This run uses the ASAP7 PDK with modified .lib files. The gates' delay, capacitance and power values were changed, so the results differ from those of the original ASAP7. The other PDK files (.lef, .gds, wire RC) are unchanged.

--- config.mk ---
export PLATFORM = asap7
export DESIGN_NAME = fwd_scoreboard
export DESIGN_NICKNAME = d
export VERILOG_FILES = /design/src/rtl/fwd_scoreboard.sv
export SDC_FILE = /design/constraint.sdc
export NUM_CORES = 1
export LEC_CHECK = 0
export ABC_AREA = 1
export BUFFER_PORTS_ARGS = -buffer_cell BUFx2_ASAP7_75t_R
export CAP_MARGIN = 20
export CORE_MARGIN = 2
export CORE_UTILIZATION = 53
export CORNER = WC
export DETAILED_ROUTE_END_ITERATION = 10
export GPL_ROUTABILITY_DRIVEN = 0
export PLACE_DENSITY = 0.84
export SYNTH_ARGS = -nofsm -noshare
export SYNTH_HDL_FRONTEND = slang
export SYNTH_SLANG_ARGS = --single-unit
export WC_NLDM_LIB_FILES = /design/modified/asap7sc7p5t_AO_RVT_SS_nldm_211120.lib /design/modified/asap7sc7p5t_INVBUF_RVT_SS_nldm_220122.lib /design/modified/asap7sc7p5t_OA_RVT_SS_nldm_211120.lib /design/modified/asap7sc7p5t_SIMPLE_RVT_SS_nldm_211120.lib /design/modified/asap7sc7p5t_SEQ_RVT_SS_nldm_220123.lib
--- constraint.sdc ---
# times in ps, capacitances in fF
create_clock -name clk -period 600 [get_ports clk]
set_input_delay 180 -clock clk [delete_from_list [all_inputs] [get_ports clk]]
set_output_delay 180 -clock clk [all_outputs]
set_load 2 [all_outputs]
--- src/rtl/fwd_scoreboard.sv ---
// Forwarding and hazard unit: tracks in-flight register writers and
// resolves decode read ports to a bypass select or a stall.
module fwd_scoreboard #(
    parameter int ADDR_W      = 5,
    parameter int DEPTH       = 3,
    parameter int NRP         = 2,
    parameter int SEL_W       = 2,
    parameter int FLUSH_DEPTH = 1,
    parameter int CNT_W       = 16
) (
    input  logic                  clk,
    input  logic                  rst,
    input  logic                  advance,
    input  logic                  flush,
    input  logic                  issue_valid,
    input  logic                  issue_we,
    input  logic [ADDR_W-1:0]     issue_dest,
    input  logic [SEL_W-1:0]      issue_rdy_stage,
    input  logic [NRP-1:0]        rd_en,
    input  logic [NRP*ADDR_W-1:0] rd_addr,
    output logic [NRP*SEL_W-1:0]  fw_sel,
    output logic                  stall,
    output logic [CNT_W-1:0]      stall_cnt,
    output logic [SEL_W:0]        occupancy
);

    logic [DEPTH-1:0]  slot_v;
    logic [DEPTH-1:0]  slot_we;
    logic [ADDR_W-1:0] slot_dest [DEPTH];
    logic [SEL_W-1:0]  slot_rdy  [DEPTH];
    logic [NRP-1:0]    req;

    // Scan oldest to youngest so the youngest match is the one left standing.
    always_comb begin
        fw_sel = '0;
        req    = '0;
        for (int p = 0; p < NRP; p++) begin
            for (int i = DEPTH - 1; i >= 0; i--) begin
                if (rd_en[p] && slot_v[i] && slot_we[i] &&
                    slot_dest[i] == rd_addr[p*ADDR_W +: ADDR_W] &&
                    rd_addr[p*ADDR_W +: ADDR_W] != '0) begin
                    if (SEL_W'(i) >= slot_rdy[i]) begin
                        fw_sel[p*SEL_W +: SEL_W] = SEL_W'(i + 1);
                        req[p] = 1'b0;
                    end else begin
                        fw_sel[p*SEL_W +: SEL_W] = '0;
                        req[p] = 1'b1;
                    end
                end
            end
        end
    end

    assign stall = issue_valid & (|req);

    always_comb begin
        occupancy = '0;
        for (int i = 0; i < DEPTH; i++)
            occupancy = occupancy + (SEL_W+1)'(slot_v[i]);
    end

    // Flush is applied after the shift, so it also kills the incoming issue.
    always_ff @(posedge clk) begin
        if (rst) begin
            slot_v    <= '0;
            stall_cnt <= '0;
        end else begin
            if (advance) begin
                for (int i = DEPTH - 1; i > 0; i--)
                    slot_v[i] <= slot_v[i-1];
                slot_v[0] <= issue_valid & ~stall;
            end
            if (flush) begin
                for (int i = 0; i < FLUSH_DEPTH; i++)
                    slot_v[i] <= 1'b0;
            end
            if (stall && stall_cnt != {CNT_W{1'b1}})
                stall_cnt <= stall_cnt + 1'b1;
        end
    end

    // Payload fields are only meaningful under slot_v, so they need no reset.
    always_ff @(posedge clk) begin
        if (advance) begin
            for (int i = DEPTH - 1; i > 0; i--) begin
                slot_we[i]   <= slot_we[i-1];
                slot_dest[i] <= slot_dest[i-1];
                slot_rdy[i]  <= slot_rdy[i-1];
            end
            slot_we[0]   <= issue_we;
            slot_dest[0] <= issue_dest;
            slot_rdy[0]  <= issue_rdy_stage;
        end
    end

endmodule

--- asap7_excerpts/config.mk ---
# Some lines of asap7/config.mk
# The design's config.mk overrides what is set with ?=.
export DONT_USE_CELLS          = *x1p*_ASAP7* *xp*_ASAP7*
export DONT_USE_CELLS          += SDF* ICG*
export PLACE_DENSITY ?= 0.60
export MIN_ROUTING_LAYER       ?= M2
export MIN_CLK_ROUTING_LAYER   ?= M4
export MAX_ROUTING_LAYER       ?= M7
--- asap7_excerpts/tech.lef ---
# Some lines of asap7/lef/asap7_tech_1x_201209.lef
LAYER M2
  TYPE ROUTING ;
  DIRECTION HORIZONTAL ;
  WIDTH 0.018 ;
  PITCH 0.045 0.036 ;
END M2
LAYER M3
  TYPE ROUTING ;
  DIRECTION VERTICAL ;
  PITCH 0.036 ;
  WIDTH 0.018 ;
END M3
LAYER M4
  TYPE ROUTING ;
  DIRECTION HORIZONTAL ;
  PITCH 0.048 ;
  WIDTH 0.024 ;
END M4
LAYER M5
  TYPE ROUTING ;
  DIRECTION VERTICAL ;
  PITCH 0.048 ;
  WIDTH 0.024 ;
END M5
LAYER M6
  TYPE ROUTING ;
  DIRECTION HORIZONTAL ;
  PITCH 0.064 ;
  WIDTH 0.032 ;
END M6
LAYER M7
  TYPE ROUTING ;
  DIRECTION VERTICAL ;
  PITCH 0.064 ;
  WIDTH 0.032 ;
  TYPE ROUTING ;
  DIRECTION VERTICAL ;
END M7
# Some lines of asap7/lef/asap7sc7p5t_28_R_1x_220121a.lef
SITE asap7sc7p5t
  CLASS CORE ;
  SIZE 0.054 BY 0.270 ;
END asap7sc7p5t
--- asap7_excerpts/setRC.tcl ---
# Some lines of asap7/setRC.tcl
# Resistance in kohm and capacitance in fF, per um of wire. Final timing uses extracted values instead.
set_layer_rc -layer M2 -resistance 4.62311E-02 -capacitance 1.84542E-01
set_layer_rc -layer M3 -resistance 3.63251E-02 -capacitance 1.53955E-01
set_layer_rc -layer M4 -resistance 2.03083E-02 -capacitance 1.89434E-01
set_layer_rc -layer M5 -resistance 1.93005E-02 -capacitance 1.71593E-01
set_layer_rc -layer M6 -resistance 1.18619E-02 -capacitance 1.76146E-01
set_layer_rc -layer M7 -resistance 1.25311E-02 -capacitance 1.47030E-01
set_wire_rc -signal -resistance 3.23151E-02 -capacitance 1.73323E-01
set_wire_rc -clock -resistance 5.13971E-02 -capacitance 1.44549E-01
--- asap7_excerpts/modified/cells.lib ---
/* modified .lib (not the original values) */
/* An excerpt, not the whole library; the values are the modified ones that the flow read. Cells:
   for some kinds of gate, the type with the most total area after synthesis of run 1. Some cells of
   the worst setup path after layout of run 1 are included. Some of that path's arcs have their
   delay table, with only the index points near the path's slews and loads. Of an arc's conditions,
   only those that set its delay on the path are kept. Further tables are examples, with their first
   few index points only. All files have the units and conditions of the first. Everything else is
   left out. */
/* /design/modified/asap7sc7p5t_AO_RVT_SS_nldm_211120.lib (modified) */
library (asap7sc7p5t_AO_RVT_SS_nldm_211120) {
  delay_model : table_lookup;
  capacitive_load_unit (1,ff);
  leakage_power_unit : "1pW";
  time_unit : "1ps";
  voltage_unit : "1V";
  nom_voltage : 0.63;
  lu_table_template (delay_template_7x7_x1) {
    variable_1 : input_net_transition;
    variable_2 : total_output_net_capacitance;
  }
  cell (AOI211x1_ASAP7_75t_R) {
    area : 0.17496;
    pin (Y) {
      direction : output;
      function : "(!A1 * !B * !C) + (!A2 * !B * !C)";
      max_capacitance : 46.08;
      timing () {
        related_pin : "C";
        timing_sense : negative_unate;
        timing_type : combinational;
        when : "(!A1 * A2 * !B)";
        cell_rise (delay_template_7x7_x1) {
          index_1 ("10, 20");
          index_2 ("0.72, 1.44");
          values ( \
            "15.8416, 21.5412", \
            "17.8663, 23.6301" \
          );
        }
      }
    }
    pin (A1) {
      direction : input;
      capacitance : 0.798768;
      rise_capacitance : 0.796041;
      fall_capacitance : 0.798768;
    }
    pin (A2) {
      direction : input;
      capacitance : 0.885005;
      rise_capacitance : 0.875029;
      fall_capacitance : 0.885005;
    }
    pin (B) {
      direction : input;
      capacitance : 0.861122;
      rise_capacitance : 0.851951;
      fall_capacitance : 0.861122;
    }
    pin (C) {
      direction : input;
      capacitance : 0.949629;
      rise_capacitance : 0.949629;
      fall_capacitance : 0.946636;
    }
  }
  cell (AOI21x1_ASAP7_75t_R) {
    area : 0.11664;
    leakage_power () {
      value : 1067.17;
    }
    pin (Y) {
      direction : output;
      function : "(!A1 * !B) + (!A2 * !B)";
      max_capacitance : 23.04;
    }
    pin (A1) {
      direction : input;
      capacitance : 1.08092;
      rise_capacitance : 1.07185;
      fall_capacitance : 1.08092;
    }
    pin (A2) {
      direction : input;
      capacitance : 0.92962;
      rise_capacitance : 0.92962;
      fall_capacitance : 0.927258;
    }
    pin (B) {
      direction : input;
      capacitance : 1.11967;
      rise_capacitance : 1.11967;
      fall_capacitance : 1.11745;
    }
  }
}
/* /design/modified/asap7sc7p5t_INVBUF_RVT_SS_nldm_220122.lib (modified) */
library (asap7sc7p5t_INVBUF_RVT_SS_nldm_211120) {
  lu_table_template (delay_template_7x7_x1) {
    variable_1 : input_net_transition;
    variable_2 : total_output_net_capacitance;
  }
  cell (BUFx3_ASAP7_75t_R) {
    area : 0.08748;
    pin (Y) {
      direction : output;
      function : "A";
      max_capacitance : 92.16;
      timing () {
        related_pin : "A";
        timing_sense : positive_unate;
        timing_type : combinational;
        cell_rise (delay_template_7x7_x1) {
          index_1 ("20, 40");
          index_2 ("1.44, 2.88");
          values ( \
            "28.2288, 32.1122", \
            "35.2025, 39.1306" \
          );
        }
      }
    }
    pin (A) {
      direction : input;
      capacitance : 0.717003;
      rise_capacitance : 0.71694;
      fall_capacitance : 0.717003;
    }
  }
  cell (BUFx6f_ASAP7_75t_R) {
    area : 0.1458;
    leakage_power () {
      value : 4016.97;
    }
    pin (Y) {
      direction : output;
      function : "A";
      max_capacitance : 184.32;
    }
    pin (A) {
      direction : input;
      capacitance : 1.36547;
      rise_capacitance : 1.36547;
      fall_capacitance : 1.36398;
    }
  }
  cell (INVx1_ASAP7_75t_R) {
    area : 0.04374;
    leakage_power () {
      value : 544.512;
    }
    pin (Y) {
      direction : output;
      function : "!A";
      max_capacitance : 46.08;
      timing () {
        related_pin : "A";
        timing_sense : negative_unate;
        timing_type : combinational;
        cell_fall (delay_template_7x7_x1) {
          index_1 ("10, 20, 40");
          index_2 ("0.72, 1.44");
          values ( \
            "10.7412, 14.4183", \
            "14.2538, 18.4716", \
            "19.2203, 25.1808" \
          );
        }
      }
    }
    pin (A) {
      direction : input;
      capacitance : 0.792909;
      rise_capacitance : 0.792909;
      fall_capacitance : 0.792013;
    }
  }
}
/* /design/modified/asap7sc7p5t_OA_RVT_SS_nldm_211120.lib (modified) */
library (asap7sc7p5t_OA_RVT_SS_nldm_211120) {
  lu_table_template (delay_template_7x7_x1) {
    variable_1 : input_net_transition;
    variable_2 : total_output_net_capacitance;
  }
  cell (OA21x2_ASAP7_75t_R) {
    area : 0.10206;
    leakage_power () {
      value : 1672.11;
    }
    pin (Y) {
      direction : output;
      function : "(A1 * B) + (A2 * B)";
      max_capacitance : 92.16;
      timing () {
        related_pin : "A1";
        timing_sense : positive_unate;
        timing_type : combinational;
        cell_rise (delay_template_7x7_x1) {
          index_1 ("5, 10");
          index_2 ("1.44, 2.88, 5.76");
          values ( \
            "34.4249, 41.0394, 52.5843", \
            "36.1704, 42.794, 54.3427" \
          );
        }
      }
    }
    pin (A1) {
      direction : input;
      capacitance : 0.595086;
      rise_capacitance : 0.589664;
      fall_capacitance : 0.595086;
    }
    pin (A2) {
      direction : input;
      capacitance : 0.629792;
      rise_capacitance : 0.629792;
      fall_capacitance : 0.628888;
    }
    pin (B) {
      direction : input;
      capacitance : 0.616665;
      rise_capacitance : 0.616665;
      fall_capacitance : 0.609635;
    }
  }
}
/* /design/modified/asap7sc7p5t_SIMPLE_RVT_SS_nldm_211120.lib (modified) */
library (asap7sc7p5t_SIMPLE_RVT_SS_nldm_211120) {
  lu_table_template (delay_template_7x7_x1) {
    variable_1 : input_net_transition;
    variable_2 : total_output_net_capacitance;
  }
  power_lut_template (power_template_7x7_x1) {
    variable_1 : input_transition_time;
    variable_2 : total_output_net_capacitance;
  }
  cell (AND2x2_ASAP7_75t_R) {
    area : 0.08748;
    leakage_power () {
      value : 1242.15;
    }
    pin (Y) {
      direction : output;
      function : "(A * B)";
      max_capacitance : 92.16;
      timing () {
        related_pin : "A";
        timing_sense : positive_unate;
        timing_type : combinational;
        cell_rise (delay_template_7x7_x1) {
          index_1 ("20, 40");
          index_2 ("2.88, 5.76");
          values ( \
            "27.771, 35.0779", \
            "31.2736, 38.5755" \
          );
        }
      }
      internal_power () {
        related_pin : "B";
        rise_power (power_template_7x7_x1) {
          index_1 ("5, 10");
          index_2 ("1.44, 2.88, 5.76");
          values ( \
            "0.0902512, 0.0941837, 0.0976761", \
            "0.0891475, 0.0928194, 0.0964074" \
          );
        }
      }
    }
    pin (A) {
      direction : input;
      capacitance : 0.608595;
      rise_capacitance : 0.608595;
      fall_capacitance : 0.594529;
    }
    pin (B) {
      direction : input;
      capacitance : 0.666928;
      rise_capacitance : 0.666248;
      fall_capacitance : 0.666928;
    }
  }
  cell (FAx1_ASAP7_75t_R) {
    area : 0.20412;
    leakage_power () {
      value : 1925.63;
    }
    pin (CON) {
      direction : output;
      function : "(!A * !B) + (!A * !CI) + (!B * !CI)";
      max_capacitance : 46.08;
      timing () {
        related_pin : "A";
        timing_sense : negative_unate;
        timing_type : combinational;
        cell_rise (delay_template_7x7_x1) {
          index_1 ("5, 10, 20");
          index_2 ("0.72, 1.44, 2.88");
          values ( \
            "23.2193, 30.6474, 45.3787", \
            "24.5756, 32.0264, 46.793", \
            "26.9714, 34.4486, 49.2014" \
          );
        }
      }
    }
    pin (SN) {
      direction : output;
      function : "(A * B * !CI) + (A * !B * CI) + (!A * B * CI) + (!A * !B * !CI)";
      max_capacitance : 46.08;
    }
    pin (A) {
      direction : input;
      capacitance : 1.78231;
      rise_capacitance : 1.78231;
      fall_capacitance : 1.77881;
    }
    pin (B) {
      direction : input;
      capacitance : 1.95016;
      rise_capacitance : 1.94908;
      fall_capacitance : 1.95016;
    }
    pin (CI) {
      direction : input;
      capacitance : 1.47987;
      rise_capacitance : 1.47499;
      fall_capacitance : 1.47987;
    }
  }
  cell (NAND2x1_ASAP7_75t_R) {
    area : 0.08748;
    leakage_power () {
      value : 581.343;
    }
    pin (Y) {
      direction : output;
      function : "(!A) + (!B)";
      max_capacitance : 46.08;
      timing () {
        related_pin : "A";
        timing_sense : negative_unate;
        timing_type : combinational;
        cell_rise (delay_template_7x7_x1) {
          index_1 ("5, 10");
          index_2 ("0.72, 1.44, 2.88");
          values ( \
            "16.6058, 21.8713, 32.1804", \
            "18.4298, 23.7405, 34.0924" \
          );
        }
      }
    }
    pin (A) {
      direction : input;
      capacitance : 1.10988;
      rise_capacitance : 1.10988;
      fall_capacitance : 1.0709;
    }
    pin (B) {
      direction : input;
      capacitance : 1.10933;
      rise_capacitance : 1.10922;
      fall_capacitance : 1.10933;
    }
  }
  cell (NOR2x1_ASAP7_75t_R) {
    area : 0.08748;
    leakage_power () {
      value : 973.822;
    }
    pin (Y) {
      direction : output;
      function : "(!A * !B)";
      max_capacitance : 46.08;
      internal_power () {
        related_pin : "B";
        rise_power (power_template_7x7_x1) {
          index_1 ("5, 10, 20");
          index_2 ("0.72, 1.44");
          values ( \
            "0.116391, 0.118085", \
            "0.11327, 0.115302", \
            "0.110753, 0.112406" \
          );
        }
      }
    }
    pin (A) {
      direction : input;
      capacitance : 1.03423;
      rise_capacitance : 1.0044;
      fall_capacitance : 1.03423;
    }
    pin (B) {
      direction : input;
      capacitance : 1.05122;
      rise_capacitance : 1.05122;
      fall_capacitance : 1.04932;
    }
  }
  cell (NOR2x2_ASAP7_75t_R) {
    area : 0.1458;
    pin (Y) {
      direction : output;
      function : "(!A * !B)";
      max_capacitance : 92.16;
      timing () {
        related_pin : "B";
        timing_sense : negative_unate;
        timing_type : combinational;
        cell_fall (delay_template_7x7_x1) {
          index_1 ("5, 10, 20, 40");
          index_2 ("1.44, 2.88");
          values ( \
            "7.93554, 10.7719", \
            "9.24901, 12.1203", \
            "12.0204, 14.9567", \
            "15.9883, 20.0127" \
          );
        }
      }
    }
    pin (A) {
      direction : input;
      capacitance : 1.99114;
      rise_capacitance : 1.93439;
      fall_capacitance : 1.99114;
    }
    pin (B) {
      direction : input;
      capacitance : 2.11994;
      rise_capacitance : 2.11994;
      fall_capacitance : 2.11717;
    }
  }
  cell (OR2x2_ASAP7_75t_R) {
    area : 0.08748;
    pin (Y) {
      direction : output;
      function : "(A) + (B)";
      max_capacitance : 92.16;
      timing () {
        related_pin : "B";
        timing_sense : positive_unate;
        timing_type : combinational;
        cell_fall (delay_template_7x7_x1) {
          index_1 ("5, 10, 20");
          index_2 ("1.44, 2.88");
          values ( \
            "26.0456, 29.9494", \
            "26.9788, 30.8953", \
            "29.0962, 33.0219" \
          );
        }
      }
    }
    pin (A) {
      direction : input;
      capacitance : 0.529798;
      rise_capacitance : 0.5204;
      fall_capacitance : 0.529798;
    }
    pin (B) {
      direction : input;
      capacitance : 0.54524;
      rise_capacitance : 0.54524;
      fall_capacitance : 0.544113;
    }
  }
  cell (OR4x1_ASAP7_75t_R) {
    area : 0.10206;
    leakage_power () {
      value : 785.042;
    }
    pin (Y) {
      direction : output;
      function : "(A) + (B) + (C) + (D)";
      max_capacitance : 46.08;
    }
    pin (A) {
      direction : input;
      capacitance : 0.620467;
      rise_capacitance : 0.620467;
      fall_capacitance : 0.61731;
    }
    pin (B) {
      direction : input;
      capacitance : 0.571066;
      rise_capacitance : 0.563899;
      fall_capacitance : 0.571066;
    }
    pin (C) {
      direction : input;
      capacitance : 0.566555;
      rise_capacitance : 0.557701;
      fall_capacitance : 0.566555;
    }
    pin (D) {
      direction : input;
      capacitance : 0.58794;
      rise_capacitance : 0.577126;
      fall_capacitance : 0.58794;
    }
  }
  cell (TIELOx1_ASAP7_75t_R) {
    area : 0.04374;
    leakage_power () {
      value : 1.62669;
    }
    pin (L) {
      direction : output;
      function : "0";
    }
  }
  cell (XOR2x2_ASAP7_75t_R) {
    area : 0.16038;
    leakage_power () {
      value : 1579.93;
    }
    pin (Y) {
      direction : output;
      function : "(A * !B) + (!A * B)";
      max_capacitance : 92.16;
      timing () {
        related_pin : "A";
        timing_sense : positive_unate;
        timing_type : combinational;
        when : "!B";
        cell_rise (delay_template_7x7_x1) {
          index_1 ("5, 10, 20");
          index_2 ("1.44, 2.88");
          values ( \
            "44.0594, 52.2031", \
            "46.0021, 54.1284", \
            "49.3488, 57.4748" \
          );
        }
      }
    }
    pin (A) {
      direction : input;
      capacitance : 1.05907;
      rise_capacitance : 0.979384;
      fall_capacitance : 1.05907;
    }
    pin (B) {
      direction : input;
      capacitance : 1.12644;
      rise_capacitance : 1.12644;
      fall_capacitance : 1.11644;
    }
  }
}
/* /design/modified/asap7sc7p5t_SEQ_RVT_SS_nldm_220123.lib (modified) */
library (asap7sc7p5t_SEQ_RVT_SS_nldm_220123) {
  lu_table_template (delay_template_7x7) {
    variable_1 : input_net_transition;
    variable_2 : total_output_net_capacitance;
  }
  power_lut_template (passive_power_template_7x1) {
    variable_1 : input_transition_time;
  }
  cell (DFFHQNx1_ASAP7_75t_R) {
    area : 0.2916;
    leakage_power () {
      value : 1794.5;
    }
    pin (QN) {
      direction : output;
      function : "IQN";
      max_capacitance : 46.08;
      timing () {
        related_pin : "CLK";
        timing_sense : non_unate;
        timing_type : rising_edge;
        cell_fall (delay_template_7x7) {
          index_1 ("40, 80, 160");
          index_2 ("2.88, 5.76");
          values ( \
            "102.591, 121.647", \
            "113.216, 132.27", \
            "128.135, 147.19" \
          );
        }
      }
    }
    pin (CLK) {
      direction : input;
      capacitance : 0.553831;
      rise_capacitance : 0.553743;
      fall_capacitance : 0.553831;
      internal_power () {
        when : "(!D * !QN)";
        fall_power (passive_power_template_7x1) {
          index_1 ("5, 10, 20");
          values ( \
            "0.230164, 0.229091, 0.227002" \
          );
        }
      }
    }
    pin (D) {
      direction : input;
      capacitance : 0.65066;
      rise_capacitance : 0.65066;
      fall_capacitance : 0.643135;
    }
    ff (IQN,IQNN) {
      clocked_on : "CLK";
      next_state : "!D";
    }
  }
}
(results with the modified .lib)
-- Yosys cells after proc, flatten, opt, wreduce, memory -nomap -nowiden
Memory sizes are Yosys's and may differ from the RTL's.
Cells that the tools add are included.
- bits in registers: 22
- bits in writable memories: 21
- input port bits: 25
- output and inout port bits: 24
- memories: 2
- memories (name ; words ; bits a word ; read ports ; clocked after Yosys merged registers in ; wr ports ; line ; RTL):
    slot_dest ; 3 ; 5 ; 3 ; 0 ; 3 ; 29 ; logic [ADDR_W-1:0] slot_dest [DEPTH];
    slot_rdy ; 3 ; 2 ; 3 ; 0 ; 3 ; 30 ; logic [SEL_W-1:0] slot_rdy [DEPTH];
- add/sub/neg operators: 3
- magnitude comparators: 3
- equality and inequality tests: 7
- multiplexer cells: 20
- bitwise operators: 3
- reduce and logical (&&, ||, !) cells: 29
- operators by type and width (kind ; number):
    $eq A5 B5 Y1 ; 6
    $logic_and A1 B1 Y1 ; 25
    $add A16 B1 Y16 const B ; 1
    $mux W2 ; 8
    $ne A16 B16 Y1 const B ; 1
    $mux W1 ; 12
    $reduce_bool A5 Y1 ; 2
    $ge A1 B2 Y1 const A ; 2
    $reduce_or A2 Y1 ; 2
    $add A2 B1 Y3 ; 1
    $add A1 B1 Y2 ; 1
    $and A1 B1 Y1 ; 2
    $ge A2 B2 Y1 const A ; 1
    $not A1 Y1 ; 1

-- Longest topological paths before layout
Gate-level depths: netlist of run 1.
- word-level depth: 11
- mapped depth: 15
- gate-level depth less buffers: 13

-- Worst setup path after synthesis of run 1
No wires, ideal clock.
- path kind: in2out
- start: input port rd_addr[9]
- end: output port stall
- arrival: 444.8 ps
- data required time: 420.0 ps
- slack: -24.8 ps
- stages: 11
- buffers on the path: 2
- cell sequence: BUFx6f AND2x2 NOR2x1 INVx1 AOI211x1 AND2x2 OR2x6 NOR2x2 OR2x2 AOI21x1 BUFx6f
- cells in the longest elaborated chain, start to end: 8
- elaborated cells on any way between the ends: 15
- ends and longest elaborated chain (element ; line ; RTL):
    start: declaration ; 20 ; input logic [NRP*ADDR_W-1:0] rd_addr,
    $eq A5 B5 Y1 ; 40 ; slot_dest[i] == rd_addr[p*ADDR_W +: ADDR_W] &&
    $logic_and A1 B1 Y1 ; 39 ; if (rd_en[p] && slot_v[i] && slot_we[i] &&
    $logic_and A1 B1 Y1 ; 40 ;
    $mux W1 (2 in a row) ; 39 ;
    $mux W1 (*) ; 39 ;
    $reduce_or A2 Y1 (*) ; 54 ; assign stall = issue_valid & (|req);
    $and A1 B1 Y1 (*) ; 54 ;
    end: declaration ; 22 ; output logic stall,
Mark *: on every way between the ends. The rest lies on a longest branch, timed or not.

-- Cells and area after synthesis of run 1, for the excerpt's cell types
- instances and area (cell type ; number ; area (um^2)):
    DFFHQNx1 ; 43 ; 12.539
    NOR2x1 ; 80 ; 6.998
    AND2x2 ; 66 ; 5.774
    AOI21x1 ; 34 ; 3.966
    BUFx6f ; 10 ; 1.458
    INVx1 ; 28 ; 1.225
    XOR2x2 ; 7 ; 1.123
    OR4x1 ; 10 ; 1.021
    NAND2x1 ; 11 ; 0.962
    OR2x2 ; 6 ; 0.525
    OA21x2 ; 4 ; 0.408
    AOI211x1 ; 2 ; 0.350
    NOR2x2 ; 2 ; 0.292
    FAx1 ; 1 ; 0.204
    BUFx3 ; 2 ; 0.175
    TIELOx1 ; 1 ; 0.044
    types not in the excerpt (19) ; 87 ; 9.331
    total ; 394 ; 46.394

-- Cell delays on the worst setup path of the routed design of run 1
Loads are pin plus wire capacitance. Wire resistance can move a delay away from a plain table lookup.
- path kind: reg2out
- launch clock arrival: 96.4 ps
- arc by arc (cell type ; timing arc ; edges ; input wire delay (ps) ; input transition (ps) ; load capacitance (fF) ; arc delay (ps) ; output arrival (ps)):
    DFFHQNx1 ; CLK->QN ; rise->fall ; 0.0 ; 83.4 ; 4.38 ; 123.6 ; 220.0
    BUFx3 ; A->Y ; fall->fall ; 0.3 ; 71.9 ; 1.43 ; 47.3 ; 267.5
    AND2x4 ; A->Y ; fall->fall ; 0.1 ; 15.6 ; 1.10 ; 21.4 ; 289.0
    NOR2x1 ; B->Y ; fall->rise ; 0.1 ; 9.2 ; 0.89 ; 11.1 ; 300.2
    INVx1 ; A->Y ; rise->fall ; 0.1 ; 16.3 ; 1.06 ; 14.8 ; 315.1
    AOI211x1 ; C->Y ; fall->rise ; 0.1 ; 16.1 ; 0.74 ; 17.2 ; 332.4
    AND2x2 ; A->Y ; rise->rise ; 0.1 ; 25.7 ; 3.95 ; 31.3 ; 363.7
    OR2x6 ; A->Y ; rise->rise ; 0.5 ; 26.7 ; 2.18 ; 25.3 ; 389.5
    NOR2x2 ; B->Y ; rise->fall ; 0.2 ; 10.7 ; 1.71 ; 9.9 ; 399.6
    OR2x2 ; B->Y ; fall->fall ; 0.1 ; 13.5 ; 1.14 ; 26.9 ; 426.6
    AOI21x1 ; A2->Y ; fall->rise ; 0.1 ; 11.9 ; 1.59 ; 18.0 ; 444.7
    BUFx3 ; A->Y ; rise->rise ; 0.2 ; 29.8 ; 2.68 ; 34.8 ; 479.7
- arrival: 480.2 ps
- data required time: 420.0 ps
- slack: -60.2 ps

(results with the modified .lib)
==> impl_results.rst, run 1 <==
.. list-table::
   :header-rows: 1

   * - Metric
     - Value
   * - Category of the critical setup timing path
     - reg -> out
   * - Unrepaired setup endpoints after global routing
     - true
   * - First-pass GRT wire length
     - around 1400 um
   * - Cell depth of the worst min-delay path
     - 1
   * - Buffering stage count on the worst path with inverters included
     - 3
   * - Average detailed-routed wire length per instance
     - 1.639 um
   * - Cell types occupying the most area after synthesis
     - DFFHQNx1_ASAP7_75t_R 27%, NOR2x1_ASAP7_75t_R 15%, AND2x2_ASAP7_75t_R 12%
   * - Die Width
     - 13.36 um
   * - Tightest slew margin relative to the limit
     - 41.05%
   * - Violations in the final reports
     - negative setup slack
   * - Reg-to-reg critical path endpoint
     - stall_cnt[11]
   * - Leakage component of the power
     - 426.4 nW
   * - Reg2reg setup slack
     - approximately 120 ps
   * - Worst flop-to-flop path startpoint
     - slot_dest[0][9]
   * - Fraction of post-synthesis cell area in the top cell type by area
     - between 20% and 30%
   * - Min-Delay Path Class
     - reg -> reg
   * - Starting Density
     - 54.41%
   * - Worst slew pin tran
     - 188.6 ps
   * - Power per unit of standard cell area
     - ~2300 nW/um2
   * - Worst-path clk slew
     - 83 ps
   * - Drt via density
     - 6.159
   * - Synthesized flop and latch total
     - 43
   * - Via count
     - between 3000 and 4000
   * - List of most frequent post-synthesis cells
     - 80 x NOR2x1_ASAP7_75t_R, 66 x AND2x2_ASAP7_75t_R, 43 x DFFHQNx1_ASAP7_75t_R
   * - Delay of the slowest cell on the worst path
     - 124 ps
   * - Clock root buffer master
     - BUFx2_ASAP7_75t_R
   * - Synthesized instance count
     - 394
   * - Post-route DRC violation count
     - 0
   * - Worst-path cell chain
     - BUFx3 -> AND2x4 -> NOR2x1 -> INVx1 -> AOI211x1 -> AND2x2 -> OR2x6 -> NOR2x2 -> OR2x2 -> AOI21x1 -> BUFx3
   * - Antenna Diode Count
     - 0
   * - Syn avg cell area
     - 0.1178 um2
   * - Core Area
     - 85.26 um2
   * - Critical-path maximum fanout
     - 5
   * - Final critical-path setup slack
     - -60.23 ps
   * - CP max stage cell
     - DFFHQNx1_ASAP7_75t_R
   * - Element type at the critical path start
     - register
   * - Cell area after synthesis
     - approximately 46 um2
   * - Final ANT Viol Nets
     - 0
   * - Count of buffers from port buffering
     - 47
   * - Worst supply voltage drop on vdd
     - 0.9828 mV
   * - Most repeated cell in the gate-level netlist after synthesis
     - NOR2x1_ASAP7_75t_R
   * - Family with the most delay on the worst path
     - simple AND/OR/NAND/NOR gates
   * - Total power after layout
     - 116.2 uW
   * - Pin count of the biggest net entering global routing
     - 27
   * - Total routing usage reported by global routing
     - 5.828%
   * - Worst-case reg-to-reg path depth
     - 13
   * - Synth Flop Type
     - DFFHQNx1_ASAP7_75t_R
   * - DRC marker count from the first detailed-route iteration
     - 50
   * - Number of iterations in the first detailed-routing pass
     - 2
   * - DIE AREA
     - 178.4 um2
   * - Hold Violations, Final
     - 0
   * - Number of placement rows
     - 34
   * - # setup viols final
     - 5
   * - Kind of end point of the critical path
     - output port
   * - Vias in the first global route
     - 3090
   * - Overall die height
     - 13.36 um
   * - Post-synthesis sequential area ratio
     - 27.03%
   * - Number of unique standard cell types used by synthesis
     - 35
   * - HPWL after detailed placement
     - 685.2 um
   * - Slew Viols, Final
     - 0
   * - Proportion of synthesized flip-flops having asynchronous set or reset
     - 0%
   * - Fraction of layout cells with a size suffix above 1
     - 39.91%
   * - Share of the clock period used by the worst path
     - 110.0%
   * - Hold-fix buffer count after cts
     - 0
   * - Depth of the CTS H-tree
     - 2
   * - Net count, final
     - 466
   * - Wirelength, routed
     - 834 um
   * - Source-to-sink clock delay at the later pin of the worst-skew pair
     - 98 ps
   * - CTS sink count
     - between 40 and 50
   * - Buffer depth of the longest clock path
     - 2
   * - Outcome
     - finished with violations
   * - Cell area after placement
     - between 50 and 60 um2
   * - Library cell with the largest summed area after synthesis
     - DFFHQNx1_ASAP7_75t_R
   * - Top-Level Pins
     - 49
   * - Shortest clock period the worst path allows after layout
     - 660.2 ps
   * - Multi-input combinational cell area
     - 29.93 um2
   * - Fillcell total
     - 472
   * - Area delta synth->final
     - 10.81%
   * - Required @ worst endpoint
     - 420 ps
   * - Final std cell area, no fill
     - between 50 and 60 um2
   * - Beginning of the worst hold path
     - slot_rdy[0][2]
   * - Worst Clk Skew
     - 11.12 ps
   * - TritonCTS clock tree
     - done
   * - Maximum clock frequency
     - 1515 MHz
   * - Crit path DAT
     - approximately 480 ps
   * - Sequential cell area
     - about 13 um2
   * - Cell with the most instances on the worst path
     - BUFx3_ASAP7_75t_R
   * - Count of yosys warnings during synthesis
     - 3
   * - Total gr overflow
     - 0
   * - Capture endpoint of the worst hold path
     - slot_rdy[0][2]
   * - TritonCTS Buffers
     - 5
   * - Max-cap violation count
     - 0
   * - Syn Nets
     - 420
[worst reg2reg max path, delay by kind of cell (launching register included)]
kind | cells | stage delay, ps
compound gates | 3 | 69
simple gates | 7 | 148
buf+inv | 3 | 128
flops | 1 | 124
[registers in the layout, summed over array words and instances (netlist names)]
name       flops
slot_dest     15
stall_cnt     16
slot_rdy       6
slot_we        3
slot_v         3
[cells in the final DEF, fill, tap and decap left out, types with 7 or more instances in the layout]
cell,Yosys,final
AOI21x1_ASAP7_75t_R,34,34
OR4x1_ASAP7_75t_R,10,10
DFFHQNx1_ASAP7_75t_R,43,43
AO21x1_ASAP7_75t_R,33,33
AND2x2_ASAP7_75t_R,66,64
INVx1_ASAP7_75t_R,28,28
BUFx2_ASAP7_75t_R,9,56
NOR2x1_ASAP7_75t_R,80,80
NAND2x1_ASAP7_75t_R,11,11
AND2x4_ASAP7_75t_R,7,9
BUFx3_ASAP7_75t_R,2,9
XOR2x2_ASAP7_75t_R,7,7
[how the worst max path moves through the flow]
stage	start	end	slack (ps)	depth (start not counted)
floorplan	rd_addr[7]	stall	-17	11
global placement	rd_addr[9]	stall	-42	10
detailed placement	rd_addr[4]	fw_sel[0]	-48	8
CTS	slot_dest[0][9]	fw_sel[0]	-59	9
global route	slot_dest[0][9]	stall	-75	11
finish	slot_dest[0][9]	stall	-60	11
[what timing repair did]
action,4_1_cts,5_1_grt
setup endpoints to repair,5,5
pin swaps,3,3
setup buffers,5,1
gates resized for setup,3,5
[power by group]
| part | internal (mW) | total (mW) | switching, mW |
|---|---|---|---|
| Clock | 0.00962 | 0.0384 | 0.0287 |
| Combinational | 0.0139 | 0.0337 | 0.0194 |
| Sequential | 0.0367 | 0.0441 | 0.00732 |
[per-stage QoR]
stage	setup slack (ps)	TNS (ps)	utilization [%]	hold WS [ps]	instances
6_report	-60.23	-232.7	60.29	73.49	509
5_1_grt	-75.24	-322.9	60.29	73.65	509
4_1_cts	-58.91	-257.8	60.07	74.40	508
3_5_place_dp	-48.33	-203.5	58.79	76.39	495
3_3_place_gp	-42.40	-178.9	58.79	75.45	495
2_1_floorplan	-16.91	-16.91	-	73.45	394
[area by class of cell]
| class | count | area share [%] |
|---|---|---|
| clock inverters | 2 | 0.3403 |
| flip-flops and latches | 43 | 24.39 |
| tie cells | 1 | 0.08508 |
| multi-input cells | 294 | 58.22 |
| repair buffers | 61 | 9.047 |
| well taps | 68 | 3.857 |
| clock buffers | 6 | 0.9359 |
| inverters | 34 | 3.120 |
[routing by layer]
layer  track usage (%)  wire [um]  vias up
M7                   0          0        -
M6                   0          0        0
M5               2.020         39        0
M4               1.862         62       30
M3               11.44        399      129
M2               12.99        333     1639
M1                   -          -     1337
[cell families after synthesis]
logic type	share of synthesized area [%]
AOI/OAI and AO/OA	17.22
xor gates and xnor gates	3.520
adders and majority gates	0.4400
buffers and inverters	8.611
DFF	27.03
other	0.09428
and+or+nand+nor	43.09
Note: power is estimated with default switching activity, not from simulation.
==> run 2, diff against run 1 <==
--- a/config.mk
+++ b/config.mk
@@ -7,10 +7,10 @@
 export LEC_CHECK = 0
 export ABC_AREA = 1
-export BUFFER_PORTS_ARGS = -buffer_cell BUFx2_ASAP7_75t_R
 export CAP_MARGIN = 20
 export CORE_MARGIN = 2
-export CORE_UTILIZATION = 53
+export CORE_UTILIZATION = 58
 export CORNER = WC
 export DETAILED_ROUTE_END_ITERATION = 10
+export DONT_BUFFER_PORTS = 1
 export GPL_ROUTABILITY_DRIVEN = 0
 export PLACE_DENSITY = 0.84
==> constraint.sdc (replaced) <==
# times in ps, capacitances in fF
create_clock -name clk -period 600 [get_ports clk]
set_input_delay 60 -clock clk [delete_from_list [all_inputs] [get_ports clk]]
set_output_delay 60 -clock clk [all_outputs]
set_load 2 [all_outputs]
(results with the modified .lib)
==> impl_results.rst, run 2 (same netlist as run 1, synthesis figures left out) <==
.. list-table::
   :header-rows: 1

   * - Metric
     - Value
   * - Final ANT Viol Nets
     - 0
   * - Max-cap violation count
     - 0
   * - Number of placement rows
     - 32
   * - Buffer depth of the longest clock path
     - 2
   * - Setup_tns
     - 0 ps
   * - Slew Viols, Final
     - 0
   * - Crit path DAT
     - 497 ps
   * - Maximum clock frequency
     - 1795 MHz
   * - Power per unit of standard cell area
     - 2646 nW/um2
   * - Overall die height
     - between 10 and 15 um
   * - DP Cell Count
     - about 440
   * - Worst slew pin tran
     - approximately 210 ps
   * - Top-Level Pins
     - 49
   * - Number of flip-flops under the largest register name
     - 16
   * - HPWL after detailed placement
     - between 600 and 700 um
   * - Via count
     - between 3000 and 4000
   * - Post-route DRC violation count
     - 0
   * - Category of the critical setup timing path
     - reg -> out
   * - Outcome
     - complete, no violations
   * - Unrepaired setup endpoints after global routing
     - false
   * - Top flop regs
     - stall_cnt: 16 flops, slot_dest: 15 flops, slot_rdy: 6 flops
   * - # setup viols final
     - 0
   * - Hold Violations, Final
     - 0
   * - Worst-path clk slew
     - slightly above 80 ps
   * - First-pass GRT wire length
     - 1383 um
   * - Fraction of layout cells with a size suffix above 1
     - approximately 36%
   * - Worst Clk Skew
     - roughly 12 ps
   * - Shortest clock period the worst path allows after layout
     - roughly 560 ps
   * - Total gr overflow
     - 0
   * - Worst supply voltage drop on vdd
     - about 1.2 mV
   * - CP max stage cell
     - DFFHQNx1_ASAP7_75t_R
   * - DIE AREA
     - 167.5 um2
   * - Critical-path maximum fanout
     - 16
   * - Buffering stage count on the worst path with inverters included
     - 1
   * - Commonest cells after routing, fill and taps aside
     - 80 x NOR2x1_ASAP7_75t_R, 66 x AND2x2_ASAP7_75t_R, 43 x DFFHQNx1_ASAP7_75t_R
   * - Postcts setup bufs
     - 0
   * - Drt via density
     - 6.515
   * - Die Width
     - 12.94 um
   * - Total routing usage reported by global routing
     - roughly 6.3%
   * - Count of buffers from port buffering
     - 0
   * - Antenna Diode Count
     - 0
   * - Vias in the first global route
     - 2883
   * - Tightest slew margin relative to the limit
     - 35.91%
   * - Delay of the slowest cell on the worst path
     - 127 ps
   * - Clock root buffer master
     - BUFx2_ASAP7_75t_R
   * - Area delta synth->final
     - 6.881%
   * - TritonCTS Buffers
     - 5
   * - Leakage component of the power
     - roughly 390 nW
   * - End-of-flow core utilization
     - 64.81%
   * - Min-Delay Path Class
     - in -> reg
   * - Starting Density
     - 60.63%
   * - Worst-path cell chain
     - INVx1 -> NOR2x1 -> NOR2x1 -> NOR2x1 -> AND2x4 -> AND2x4 -> OR2x6 -> NOR2x2 -> OR2x2 -> AOI21x1
   * - TritonCTS clock tree
     - done
   * - Post-route insts no fill
     - 476
   * - Depth of the CTS H-tree
     - 2
   * - Reg with most FFs
     - stall_cnt
   * - Kind of end point of the critical path
     - output port
   * - Cell with the most instances on the worst path
     - NOR2x1_ASAP7_75t_R
   * - Share of the clock period used by the worst path
     - 92.83%
   * - Leading cell type in the layout, fill and taps excluded
     - NOR2x1_ASAP7_75t_R
   * - Core Area
     - 76.52 um2
   * - Required @ worst endpoint
     - between 500 and 600 ps
   * - Element type at the critical path start
     - register
   * - Net count, final
     - 437
   * - DRC marker count from the first detailed-route iteration
     - 63
   * - Average detailed-routed wire length per instance
     - 1.811 um
   * - Family with the most delay on the worst path
     - simple AND/OR/NAND/NOR gates
   * - Wirelength, routed
     - 862 um
   * - Source-to-sink clock delay at the later pin of the worst-skew pair
     - 97 ps
   * - Number of iterations in the first detailed-routing pass
     - 2
   * - Pin count of the biggest net entering global routing
     - 38
   * - CTS sink count
     - 43
-- run 2: cell types whose count changed in the layout (fill, tap and decap cells not counted), sizes merged --
| cell | delta |
|---|---|
| BUF | -28 |
| INV | -1 |
-- run 2: cell type report --
type / count / area (um2)
Multi-Input combinational cell: 294 / 29.82
Fill cell: 403 / 26.93
Sequential cell: 43 / 12.54
Timing Repair Buffer: 32 / 2.435
Tap cell: 64 / 1.866
Inverter: 34 / 1.589
Clock buffer: 7 / 1.239
Clock inverter: 1 / 0.05832
Tie cell: 1 / 0.04374
-- run 2: power breakdown --
| group | switching [mW] | internal (mW) |
|---|---|---|
| sequential | 0.00748 | 0.0367 |
| combinational | 0.0165 | 0.0133 |
| clock | 0.0278 | 0.0291 |
| total | 0.0518 | 0.0791 |
-- run 2: layer usage --
metal / part of all wire, % / GRT usage, % / wire [um] / vias up
M1: - / - / - / 1281
M2: 42 / 15.00 / 358 / 1637
M3: 43 / 11.20 / 370 / 144
M4: 10 / 2.237 / 87 / 39
M5: 5.3 / 2.438 / 46 / 0
M6: 0 / 0 / 0 / 0
M7: 0 / 0 / 0 / -
-- run 2: path summary, 6_finish.rpt --
check	startpoint	to	slack (ps)	cells after the start
setup / recovery	slot_dest[0][4]	stall	43	10
hold / removal	advance	slot_we[2]	12	3
setup reg to reg	slot_dest[0][4]	stall_cnt[11]	117	13
hold reg to reg	slot_rdy[0][2]	slot_rdy[0][2]	73	1
-- run 2: metrics by stage --
stage	total power, mW	hold WS, ps	setup WS, ps	area, um2
after floorplan	0.07345	55.92	168.5	46.39
after global placement	0.07005	54.58	146.9	45.93
after detailed placement	0.07052	54.60	139.8	45.93
after CTS	0.1315	0.3189	45.63	49.37
after global routing	0.1359	4.184	21.30	49.59
final	0.1312	12.02	42.99	49.59
-- run 2: worst register-to-register path, delay by kind of cell, from the launching register on --
family,cells,stage delay (ps)
flip-flops,1,128
AO/OA/AOI/OAI,1,23
buffers and inverters,1,41
AND/OR/NAND/NOR,11,272
-- run 2: what timing repair did --
item / in CTS / in global routing
hold buffers: 28 / 3
endpoints found under the setup margin: 0 / 0
endpoints found under the hold margin: 43 / 3
